==> src/rtl/div_iterative_unit.sv <==
// div_iterative_unit: radix-2 restoring divider, one quotient bit per cycle.
// Pops one request from the divider FIFO and holds the result on the writeback port until acked.
// Applies RISC-V M-extension sign and divide-by-zero rules; only one request in flight.
module div_iterative_unit #(
    parameter int XLEN     = 32,
    parameter int ID_WIDTH = 3
) (
    input  logic                clk,
    input  logic                rst,
    input  logic                in_valid_i,
    input  logic [XLEN-1:0]     in_dividend_i,
    input  logic [XLEN-1:0]     in_divisor_i,
    input  logic [1:0]          in_op_i,
    input  logic [ID_WIDTH-1:0] in_id_i,
    output logic                in_pop_o,
    output logic                wb_valid_o,
    output logic [XLEN-1:0]     wb_rd_o,
    output logic [ID_WIDTH-1:0] wb_id_o,
    input  logic                wb_ack_i
);

    localparam int CW = (XLEN > 1) ? $clog2(XLEN) : 1;

    typedef enum logic [1:0] {IDLE, BUSY, DONE} state_t;

    state_t                state_q, state_d;
    logic [XLEN-1:0]       rem_q, rem_d;
    logic [XLEN-1:0]       quo_q, quo_d;
    logic [XLEN-1:0]       dvs_q, dvs_d;
    logic [CW-1:0]         cnt_q, cnt_d;
    logic [1:0]            op_q, op_d;
    logic [ID_WIDTH-1:0]   id_q, id_d;
    logic                  neg_q_q, neg_q_d;
    logic                  neg_r_q, neg_r_d;
    logic                  wb_valid_q, wb_valid_d;
    logic [XLEN-1:0]       wb_rd_q, wb_rd_d;
    logic [ID_WIDTH-1:0]   wb_id_q, wb_id_d;

    // Operand decode at the FIFO head: DIV and REM (op[0]=0) are the signed ops.
    logic                  is_signed;
    logic                  sign_a, sign_b;
    logic [XLEN-1:0]       mag_a, mag_b;
    assign is_signed = ~in_op_i[0];
    assign sign_a    = is_signed & in_dividend_i[XLEN-1];
    assign sign_b    = is_signed & in_divisor_i[XLEN-1];
    assign mag_a     = sign_a ? -in_dividend_i : in_dividend_i;
    assign mag_b     = sign_b ? -in_divisor_i  : in_divisor_i;

    // One restoring step: shift {rem,quo} left, trial-subtract the divisor with a spare borrow bit.
    logic [XLEN+1:0]       shifted, diff;
    logic                  borrow;
    logic [XLEN-1:0]       rem_step, quo_step;
    assign shifted  = {1'b0, rem_q, quo_q[XLEN-1]};
    assign diff     = shifted - {2'b00, dvs_q};
    assign borrow   = diff[XLEN+1];
    assign rem_step = borrow ? shifted[XLEN-1:0] : diff[XLEN-1:0];
    assign quo_step = {quo_q[XLEN-2:0], ~borrow};

    function automatic logic [XLEN-1:0] pickResult(input logic [1:0] op, input logic nq,
                                                   input logic nr, input logic [XLEN-1:0] r,
                                                   input logic [XLEN-1:0] q);
        if (op[1]) return nr ? -r : r;
        return nq ? -q : q;
    endfunction

    // Next-state logic: iterate in BUSY, hold in DONE, and load a new request whenever the FIFO is popped.
    always_comb begin
        state_d    = state_q;
        rem_d      = rem_q;
        quo_d      = quo_q;
        dvs_d      = dvs_q;
        cnt_d      = cnt_q;
        op_d       = op_q;
        id_d       = id_q;
        neg_q_d    = neg_q_q;
        neg_r_d    = neg_r_q;
        wb_valid_d = wb_valid_q;
        wb_rd_d    = wb_rd_q;
        wb_id_d    = wb_id_q;

        in_pop_o = in_valid_i & ((state_q == IDLE) | ((state_q == DONE) & wb_ack_i)) & ~rst;

        case (state_q)
            BUSY: begin
                rem_d = rem_step;
                quo_d = quo_step;
                if (cnt_q == '0) begin
                    state_d    = DONE;
                    wb_valid_d = 1'b1;
                    wb_rd_d    = pickResult(op_q, neg_q_q, neg_r_q, rem_step, quo_step);
                    wb_id_d    = id_q;
                end else begin
                    cnt_d = cnt_q - CW'(1);
                end
            end
            DONE: begin
                if (wb_ack_i) begin
                    state_d    = IDLE;
                    wb_valid_d = 1'b0;
                end
            end
            default: ;
        endcase

        if (in_pop_o) begin
            op_d    = in_op_i;
            id_d    = in_id_i;
            neg_q_d = sign_a ^ sign_b;
            neg_r_d = sign_a;
            rem_d   = '0;
            quo_d   = mag_a;
            dvs_d   = mag_b;
            cnt_d   = CW'(XLEN - 1);
            if (in_divisor_i == '0) begin
                state_d    = DONE;
                wb_valid_d = 1'b1;
                wb_rd_d    = in_op_i[1] ? in_dividend_i : '1;
                wb_id_d    = in_id_i;
            end else begin
                state_d    = BUSY;
                wb_valid_d = 1'b0;
            end
        end
    end

    // State register with synchronous reset that drops any in-flight request.
    always_ff @(posedge clk) begin
        if (rst) begin
            state_q    <= IDLE;
            rem_q      <= '0;
            quo_q      <= '0;
            dvs_q      <= '0;
            cnt_q      <= '0;
            op_q       <= '0;
            id_q       <= '0;
            neg_q_q    <= 1'b0;
            neg_r_q    <= 1'b0;
            wb_valid_q <= 1'b0;
            wb_rd_q    <= '0;
            wb_id_q    <= '0;
        end else begin
            state_q    <= state_d;
            rem_q      <= rem_d;
            quo_q      <= quo_d;
            dvs_q      <= dvs_d;
            cnt_q      <= cnt_d;
            op_q       <= op_d;
            id_q       <= id_d;
            neg_q_q    <= neg_q_d;
            neg_r_q    <= neg_r_d;
            wb_valid_q <= wb_valid_d;
            wb_rd_q    <= wb_rd_d;
            wb_id_q    <= wb_id_d;
        end
    end

    assign wb_valid_o = wb_valid_q;
    assign wb_rd_o    = wb_rd_q;
    assign wb_id_o    = wb_id_q;

endmodule

==> config.mk <==
export PLATFORM = asap7
export DESIGN_NAME = div_iterative_unit
export DESIGN_NICKNAME = d
export VERILOG_FILES = /design/src/rtl/div_iterative_unit.sv
export SDC_FILE = /design/constraint.sdc
export NUM_CORES = 1
export LEC_CHECK = 0
export BUFFER_PORTS_ARGS = -buffer_cell BUFx2_ASAP7_75t_R
export CAP_MARGIN = 20
export CELL_PAD_IN_SITES_DETAIL_PLACEMENT = 0
export CELL_PAD_IN_SITES_GLOBAL_PLACEMENT = 2
export CORE_MARGIN = 1.2
export CORE_UTILIZATION = 30
export CORNER = TC
export CTS_BUF_LIST = BUFx8_ASAP7_75t_R
export DETAILED_ROUTE_END_ITERATION = 8
export MAX_ROUTING_LAYER = M5
export PLACE_DENSITY = 0.77
export SETUP_SLACK_MARGIN = 40.0
export SLEW_MARGIN = 20
export SYNTH_ARGS = -nofsm -noshare
export SYNTH_HDL_FRONTEND = slang
export SYNTH_SLANG_ARGS = --single-unit
==> constraint.sdc <==
# times in ps, capacitances in fF
create_clock -name clk -period 818 [get_ports clk]
set_input_delay 122.7 -clock clk [delete_from_list [all_inputs] [get_ports clk]]
set_output_delay 122.7 -clock clk [all_outputs]
set_load 10 [all_outputs]
==> results.md, run 1 <==
- # Post-CTS Setup Buffers: 0
- Number of diodes: 0
- Num CTS Buffers: 17
- Max cap viols: 0
- P_sw: approximately 0.4 mW
- RSZ-0062 raised after global routing: no
- CP max FO: 7
- Register area: 42.0 sq um
- Post-route setup TNS: 0 ps
- Die height: about 28 um
- WS Path Type: reg -> reg
- DRC Markers: 0
- Gr usage total: 0.108
- Power share of the clock group: 0.181
- Hold Slack: roughly 70 ps
- Setup violators final: 0
- Max-slew headroom: 0.279
- Final wirelength: 5420 um
- Final Hold Fails: 0
- Placement Rows: 93
- RePlAce Congestion: between 0.6 and 0.7
- Gate Count Post-Synth: 1602
- Cts repair resizes: 0
- CTS tree: built
- Critical path endpoint category: flip-flop
- Leakage: roughly 190 nW
- Placed insts: 1862
- Core area: about 640 sq um
- Clk Latency, worst-skew pair: 69 ps
- Fmax: between 1000 and 1500 MHz
- DRT antenna net count: 0
- Commonest cells post-synth: 144 x DFFHQNx1, 142 x XNOR2x2, 124 x AO21x1, 122 x INVx1, 121 x AND2x2
- Initial Utilization: 0.305
- PnR Total Power: around 1.0 mW
- Hold-fix buffers at CTS: 0
- Final Max Tran Viols: 0
- Die width: 27.9 um
- Pint: 0.594 mW
- Pre-CTS setup slack: approximately 100 ps
- Total gr overflow: 0
- DR vias: 15500
- Synth area leaders: DFFHQNx1 22%, XNOR2x2 12%, OA211x2 6.2%
- Worst endpoint data arrival time: 741 ps
- Area delta synth->final: 7.10%
- Vias in the first global route: 13500
- Status: finished clean
- Net Count, Synth: 1676
- Post-layout util: 0.327
- Yosys top cell area share: 0.215
- Synth unique cells: 42
- Largest area contributor in the netlist: DFFHQNx1
- Design Area, Final: roughly 210 sq um
- Placed cell areas: around 200 sq um
- I/O pin cnt: 110
- Startpoint Class: flip-flop
- I/O Buffers: 109
- FFs w/ async S/R, synth: 0
- Seq cells post-synth: ~140
- Sequential power share: 0.260
- Top FF cell, synth: DFFHQNx1
- First-pass GRT wire length: approximately 8000 um
- P per Cell Area: around 4800 nW/um^2
- Share of cells above drive strength 1: 0.450
- 1st-pass router iterations: 4
- WL/cell: between 2 and 3 um
- Seq/Total Area, Yosys: 0.215
- HPWL after DPL: 4100 um
- Clk_skew: between 5 and 6 ps
- Final nets: 1724
- Hold Crit Class: reg -> reg
- Die footprint: a little under 800 sq um
- Root Driver: BUFx8
- Final Critical Period: 686 ps
- Filler instances: slightly above 3000
- Final WS setup: 132 ps
- Mean Syn Cell Area: roughly 0.12 sq um
- Ys Warns: 1
- Most common cell in the netlist: DFFHQNx1
- Clock buffer depth: 2
- Post-Syn Area: ~200 sq um
- VDD IR max: about 1600 uV
- # clock sinks: between 100 and 150
- Switching portion of total power: 0.409
- 1st-iter DRT viols: 396
- Largest net degree at the start of global routing: 65
- CP required: roughly 870 ps
- Worst slew pin tran: 231 ps
- DR vias/cell: about 8.2
- Final Non-Filler Cells: roughly 1900
- H-tree Lvls: 4
- Area of the multi-input gates: approximately 140 sq um
- Final period util: 0.838
- Clock transition at the registers of the reported paths: slightly below 20 ps
- Comb power frac: 0.559
[cell usage in the layout (no fill, tap or decap), drive strengths merged, types with 18 or more instances in the layout]
cell	count
INV	135
AO21	124
OAI21	54
AND2	121
OA211	103
NOR2	48
AND4	28
DFFHQN	144
OA21	104
XOR2	35
XNOR2	143
OR2	30
AO221	27
BUF	148
AND3	65
AOI21	18
NAND2	90
OR4	22
OR3	93
[cells by family after synthesis]
family,count (synthesis),synth area share
AO/OA/AOI/OAI,521,0.318
AND/OR/NAND/NOR,525,0.246
XOR/XNOR,178,0.146
flip-flops,144,0.215
buffers and inverters,222,0.0657
adder cells (fa/ha/maj),12,0.00845
[sequential cells by signal, summed over array words and instances (netlist names), 2 cells and up]
| signal | cells |
|---|---|
| cnt_q | 5 |
| dvs_q | 32 |
| id_q | 3 |
| quo_q | 32 |
| rem_q | 32 |
| state_q | 2 |
| wb_id_o | 3 |
| wb_rd_o | 32 |
[worst max-delay path, stage by stage, from the launching register on]
cell and delay (ps):
DFFHQNx1 66, INVx1 28, AND2x2 32, FAx1 28, MAJx2 38, OA211x2 38
AO32x1 54, AO222x2 66, OA211x2 49, OA211x2 35, OR5x1 62, OA211x2 54
AND5x1 32, OR3x1 32, AOI21x1 17, OA31x2 33
[power by group through the flow]
| stage | Clock (mW) | Sequential, mW | Combinational [mW] |
|---|---|---|---|
| after floorplan | 0 | 0.261 | 0.495 |
| after global placement | 0 | 0.269 | 0.556 |
| after detailed placement | 0 | 0.269 | 0.558 |
| after CTS | 0.184 | 0.262 | 0.559 |
| after global routing | 0.190 | 0.263 | 0.585 |
| final | 0.182 | 0.262 | 0.562 |
[worst paths after layout]
check,start,to,slack (ps),cells after the start
worst max register to register,dvs_q[0],wb_rd_o[28],132,15
worst min register to register,id_q[2],id_q[2],70,2
worst min-delay path,id_q[2],id_q[2],70,2
worst max-delay path,dvs_q[0],wb_rd_o[28],132,15
[routing by layer]
| layer | part of all wire | GRT usage | vias up | routed length, um |
|---|---|---|---|---|
| M5 | 0.022 | 0.0128 | 0 | 117 |
| M7 | 0 | - | - | 0 |
| M1 | - | - | 5824 | - |
| M4 | 0.081 | 0.0225 | 97 | 439 |
| M2 | 0.44 | 0.211 | 8709 | 2400 |
| M6 | 0 | - | 0 | 0 |
| M3 | 0.45 | 0.157 | 869 | 2460 |
[final cells by class]
cell class,count,area share
clock buffer,19,0.0159
clock inverter,13,0.00621
inverter,122,0.0256
multi-input combinational,1236,0.671
sequential,144,0.201
tap,233,0.0325
timing repair buffer,129,0.0473
No activity file was read; power rests on OpenSTA's default activity.
==> inputs of run 2 (changes only) <==
--- a/config.mk
+++ b/config.mk
@@ -15,7 +15,7 @@
 export CTS_BUF_LIST = BUFx8_ASAP7_75t_R
 export DETAILED_ROUTE_END_ITERATION = 8
 export MAX_ROUTING_LAYER = M5
-export PLACE_DENSITY = 0.77
+export PLACE_DENSITY = 0.8
 export SETUP_SLACK_MARGIN = 40.0
 export SLEW_MARGIN = 20
 export SYNTH_ARGS = -nofsm -noshare
==> constraint.sdc (replaced) <==
# times in ps, capacitances in fF
create_clock -name clk -period 592 [get_ports clk]
set_input_delay 88.8 -clock clk [delete_from_list [all_inputs] [get_ports clk]]
set_output_delay 88.8 -clock clk [all_outputs]
set_load 10 [all_outputs]
==> run 2 against run 1 <==
Effect of this change: flip-flop and latch count did not move; routed wire length increased by 3.7%; clock skew shrank 1.0 ps; count of clock-buffer cells in the layout unchanged; sequential share of layout area is 1.5 points lower; critical path depth is 1 higher; largest cell class unchanged.
==> results.md, run 2 (synthesis results as in run 1) <==
- Clk_skew: 4.72 ps (-1.02 ps)
- Startpoint Class: flip-flop
- Clk Latency, worst-skew pair: 70 ps (about the same)
- Share of cells above drive strength 1: 0.515 (+0.0644)
- # clock sinks: 144 (unchanged)
- Final Hold Fails: 0 (unchanged)
- Worst path cell trace: INVx2 > AND2x4 > FAx1 > MAJx2 > OA211x2 > AO32x1 > BUFx3 > AOI211x1 > OR4x1 > OA211x2 > OA211x2 > OA211x2 > AND5x2 > OR3x1 > AOI21x1 > OA31x2
- Final period util: 0.957 (+0.118)
- DR vias: 16100 (+4.0%)
- Number of diodes: 0 (unchanged)
- DRT antenna net count: 0 (unchanged)
- Leakage: 215 nW (+15%)
- RSZ-0062 raised after global routing: yes
- Initial Utilization: 0.305 (unchanged)
- Worst endpoint data arrival time: 623 ps (-118 ps)
- M4 WL: 466 um (+6.2%)
- Area delta synth->final: 15.7%
- Max cap viols: 0 (unchanged)
- CP required: 649 ps (-225 ps)
- M3 WL: 2560 um (+4.1%)
- Status: finished clean
- Final Non-Filler Cells: 2061 (+8.7%)
- Critical path endpoint category: flip-flop
- Core area: 639 sq um (unchanged)
- Clock buffer depth: 2 (unchanged)
- Top routing layer in use: M5
- Die height: 27.9 um (unchanged)
- WL/cell: 2.73 um (-4.6%)
- CP max FO: 4 (-3)
- Critical path's largest stage delay: 59 ps (-7 ps)
- Worst slew pin tran: 230 ps (-0.764 ps)
- Die footprint: 778 sq um (unchanged)
- Placement Rows: 93 (unchanged)
- First-pass GRT wire length: 8150 um (+2.1%)
- Largest net degree at the start of global routing: 63 (-3.1%)
- Commonest non-fill, non-tap cell in the layout: BUFx3
- Crit path top cell by count: OA211x2
- I/O Buffers: 109 (unchanged)
- RePlAce Congestion: 0.670 (+3.0%)
- Register area: 42.0 sq um (unchanged)
- Most frequent cells in the layout: 168 x BUFx3, 144 x DFFHQNx1, 142 x XNOR2x2
- Slowest stage cell, crit path: DFFHQNx1
- Final Max Tran Viols: 0 (unchanged)
- Clock transition at the registers of the reported paths: 18 ps (-2 ps)
- Total gr overflow: 0 (unchanged)
- Vias in the first global route: 14100 (+4.3%)
- DRC Markers: 0 (unchanged)
- Filler instances: 3149 (+1.7%)
- DR vias/cell: 7.82 (-4.3%)
- Max-slew headroom: 0.281 (+0.00239)
- Fmax: 1770 MHz (+21%)
- Hold Slack: 43.3 ps (-26.4 ps)
- Die width: 27.9 um (unchanged)
- Final nets: 1889 (+9.6%)
- Final wirelength: 5620 um (+3.7%)
- Area of the multi-input gates: 142 sq um (+1.2%)
- PnR Total Power: 1.50 mW (+50%)
- M2 wire length: 2440 um (+1.5%)
- H-tree Lvls: 4 (unchanged)
- Gr usage total: 0.111 (+0.00308)
- 1st-iter DRT viols: 321 (-19%)
- 1st-pass router iterations: 4 (unchanged)
- Num CTS Buffers: 17 (unchanged)
- I/O pin cnt: 110 (unchanged)
- CTS tree: built
- Root Driver: BUFx8
- Hold Crit Class: in -> reg
- Placed insts: 1980 (+6.3%)
- WS Path Type: reg -> reg
- Slack of the worst reg-to-reg path: 26 ps (-107 ps)
- Final Critical Period: 566 ps (-119 ps)
- P per Cell Area: 6670 nW/um^2 (+39%)
- VDD IR max: 2500 uV (+58%)
- Setup violators final: 0 (unchanged)
- HPWL after DPL: 4290 um (+4.6%)
- Post-route setup TNS: 0 ps (unchanged)
## run 2: report_power, final
group / internal [mW] / switching (mW)
Sequential: 0.327 / 0.0291
Combinational: 0.464 / 0.441
Clock: 0.118 / 0.126
## run 2: worst paths after layout
| check | start | to | depth (start not counted) |
|---|---|---|---|
| hold / removal | in_id_i[2] | id_q[2] | 2 |
| setup / recovery | dvs_q[0] | wb_rd_o[28] | 16 |
| setup reg to reg | dvs_q[0] | wb_rd_o[28] | 16 |
| hold reg to reg | id_q[2] | id_q[2] | 2 |
## run 2: area by class of cell
class,instances,area share
clock buffers,19,0.0147
clock inverters,13,0.00478
inverters,122,0.0241
multi-input cells,1236,0.629
flip-flops and latches,144,0.186
well taps,233,0.0301
repair buffers,294,0.111
## run 2: critical path, delay by kind of cell, from the launching register on
family	cells	cell delay, ps
adders and majority gates	2	65
buffers and inverters	2	36
AOI/OAI and AO/OA	8	266
DFF	1	59
and+or+nand+nor	4	123
## run 2: stage by stage
stage | utilization | setup WS [ps] | instance area (sq um)
after global placement | 0.337 | -9.68 | 215
final | 0.353 | 25.7 | 226
after CTS | 0.347 | 22.9 | 221
after global routing | 0.353 | 7.89 | 226
after detailed placement | 0.337 | -8.58 | 215
after floorplan | - | -9.74 | 196
## run 2: what timing repair did
action / 4_1_cts / 5_1_grt
pin swaps: 12 / 30
hold buffers: 0 / 0
endpoints found under the setup margin: 22 / 26
setup buffers: 14 / 31
cloned: 1 / 1
gates resized for setup: 13 / 22
## run 2: layer usage
layer	global-route usage	vias to the layer above
M7	-	-
M6	-	0
M5	0.0214	0
M4	0.0179	103
M3	0.159	921
M2	0.216	8945
M1	-	6153
==> inputs of run 3 (changes only) <==
==> config.mk (replaced) <==
export PLATFORM = asap7
export DESIGN_NAME = div_iterative_unit
export DESIGN_NICKNAME = d
export VERILOG_FILES = /design/src/rtl/div_iterative_unit.sv
export SDC_FILE = /design/constraint.sdc
export NUM_CORES = 1
export LEC_CHECK = 0
export CAP_MARGIN = 20
export CORE_MARGIN = 1.2
export CORE_UTILIZATION = 30
export CORNER = TC
export CTS_BUF_LIST = BUFx8_ASAP7_75t_R
export DETAILED_ROUTE_END_ITERATION = 8
export DONT_BUFFER_PORTS = 1
export MAX_ROUTING_LAYER = M5
export SETUP_SLACK_MARGIN = 40.0
export SLEW_MARGIN = 20
export SYNTH_ARGS = -nofsm -noshare
export SYNTH_HDL_FRONTEND = slang
export SYNTH_SLANG_ARGS = --single-unit
==> run 3 against run 2 <==
Effect of this change: routed wire length down 0.64%; setup slack worse by 3.8 ps; critical path depth up 1; critical path type unchanged; critical endpoint is now wb_rd_o[31].
==> results.md, run 3 (synthesis results as in run 1) <==
- Status: finished clean
- Final Max Tran Viols: 0 (unchanged)
- Area delta synth->final: 10.6%
- RePlAce Congestion: 0.664 (-0.95%)
- Initial Utilization: 0.305 (unchanged)
- Num CTS Buffers: 17 (unchanged)
- WL/cell: 2.91 um (+6.7%)
- Most frequent cells in the layout: 144 x DFFHQNx1, 142 x XNOR2x2, 138 x BUFx3
- Final Non-Filler Cells: 1919 (-6.9%)
- DR vias: 15800 (-1.9%)
- M3 WL: 2460 um (-4.0%)
- Die height: 27.9 um (unchanged)
- Final nets: 1747 (-7.5%)
- Root Driver: BUFx8
- Setup violators final: 0 (unchanged)
- Placed insts: 1835 (-7.3%)
- DRT antenna net count: 0 (unchanged)
- Final Critical Period: 570 ps (+3.82 ps)
- Clk Latency, worst-skew pair: 69 ps (about the same)
- Share of cells above drive strength 1: 0.473 (-0.0421)
- Startpoint Class: flip-flop
- Commonest non-fill, non-tap cell in the layout: DFFHQNx1
- Filler instances: 2971 (-5.7%)
- Clock buffer depth: 2 (unchanged)
- 1st-pass router iterations: 4 (unchanged)
- Clock transition at the registers of the reported paths: 19 ps (about the same)
- P per Cell Area: 6890 nW/um^2 (+3.2%)
- Final wirelength: 5590 um (-0.64%)
- WS Path Type: reg -> reg
- Critical path's largest stage delay: 59 ps (about the same)
- Max-slew headroom: 0.182 (-0.0993)
- # clock sinks: 144 (unchanged)
- DRC Markers: 0 (unchanged)
- Worst slew pin tran: 262 ps (+31.8 ps)
- M2 wire length: 2350 um (-3.7%)
- Max cap viols: 0 (unchanged)
- Die footprint: 778 sq um (unchanged)
- Vias in the first global route: 13500 (-4.4%)
- Hold Crit Class: in -> reg
- PnR Total Power: 1.49 mW (-1.3%)
- Largest net degree at the start of global routing: 69 (+9.5%)
- Final WS setup: 21.9 ps (-3.82 ps)
- Pre-CTS setup slack: 1.26 ps (+9.84 ps)
- I/O Buffers: 0 (-100%)
- Placement Rows: 93 (unchanged)
- Worst path cell trace: INVx2 > AND2x4 > FAx1 > MAJx2 > OA211x2 > AO32x1 > BUFx6f > AOI211x1 > BUFx3 > OA21x2 > XNOR2x2 > AND3x4 > OA211x2 > AND5x2 > OR3x1 > AOI21x1 > OA31x2
- Leakage: 200 nW (-6.7%)
- CP required: 647 ps (-2 ps)
- First-pass GRT wire length: 8080 um (-0.90%)
- Fmax: 1750 MHz (-0.67%)
- Gr usage total: 0.110 (-0.000936)
- CP max FO: 4 (unchanged)
- Final period util: 0.963 (+0.00645)
- RSZ-0062 raised after global routing: yes
- Crit path top cell by count: OA211x2
- CTS tree: built
- Core area: 639 sq um (unchanged)
- H-tree Lvls: 4 (unchanged)
- Slowest stage cell, crit path: DFFHQNx1
- Clk_skew: 6.14 ps (+1.42 ps)
- HPWL after DPL: 4190 um (-2.2%)
- Worst endpoint data arrival time: 625 ps (+2 ps)
- DR vias/cell: 8.24 (+5.4%)
- Post-layout util: 0.338 (-0.0156)
- Number of diodes: 0 (unchanged)
- Die width: 27.9 um (unchanged)
- Critical path endpoint category: flip-flop
- VDD IR max: 2620 uV (+4.8%)
- I/O pin cnt: 110 (unchanged)
- M4 WL: 591 um (+27%)
- Final Hold Fails: 0 (unchanged)
- Total gr overflow: 0 (unchanged)
- 1st-iter DRT viols: 455 (+42%)
## run 3: critical path: cells and delay by family, from the launching register on
family	cells	cell delay, ps
compound gates	7	219
simple gates	4	107
buf+inv	3	70
fa+ha+maj	2	59
flops	1	59
xor+xnor	1	38
## run 3: worst paths after layout
check | from | endpoint | slack [ps] | depth (start not counted)
max | dvs_q[0] | wb_rd_o[31] | 22 | 17
min | in_id_i[0] | id_q[0] | 26 | 1
max reg2reg | dvs_q[0] | wb_rd_o[31] | 22 | 17
min reg2reg | id_q[1] | id_q[1] | 70 | 2
## run 3: per-stage QoR
stage | instance area [sq um] | TNS (ps) | hold WS, ps
2_1_floorplan | 196 | -32.1 | 67.6
3_3_place_gp | 204 | 0 | 69.0
3_5_place_dp | 204 | 0 | 69.4
4_1_cts | 212 | 0 | 21.9
5_1_grt | 216 | 0 | 20.0
6_report | 216 | 0 | 25.9
## run 3: what timing repair did
item                       4_1_cts  5_1_grt
hold buffers                     0        0
gates resized for setup         19       17
setup endpoints to repair       21       23
pin swaps                       17       68
gates cloned                     1        1
setup buffers                   18       30
## run 3: cell type report
type | instances | area [sq um] | share of cell area
clock buffers | 19 | 3.32 | 0.0154
repair buffers | 152 | 14.1 | 0.0653
well taps | 233 | 6.79 | 0.0315
multi-input cells | 1236 | 142 | 0.660
clock inverters | 13 | 1.71 | 0.00791
flip-flops and latches | 144 | 42.0 | 0.195
inverters | 122 | 5.44 | 0.0252
## run 3: power by group
part           internal [mW]  switching (mW)  total (mW)
Combinational          0.445           0.430       0.875
Sequential             0.326          0.0300       0.356
Clock                  0.121           0.133       0.254
Total                  0.892           0.592        1.49
## run 3: layer usage
metal / share of wire / vias up / global-route usage
M1: - / 5868 / -
M2: 0.42 / 8816 / 0.212
M3: 0.44 / 1023 / 0.154
M4: 0.11 / 108 / 0.0273
M5: 0.033 / 0 / 0.0195
M6: 0 / 0 / -
M7: 0 / - / -
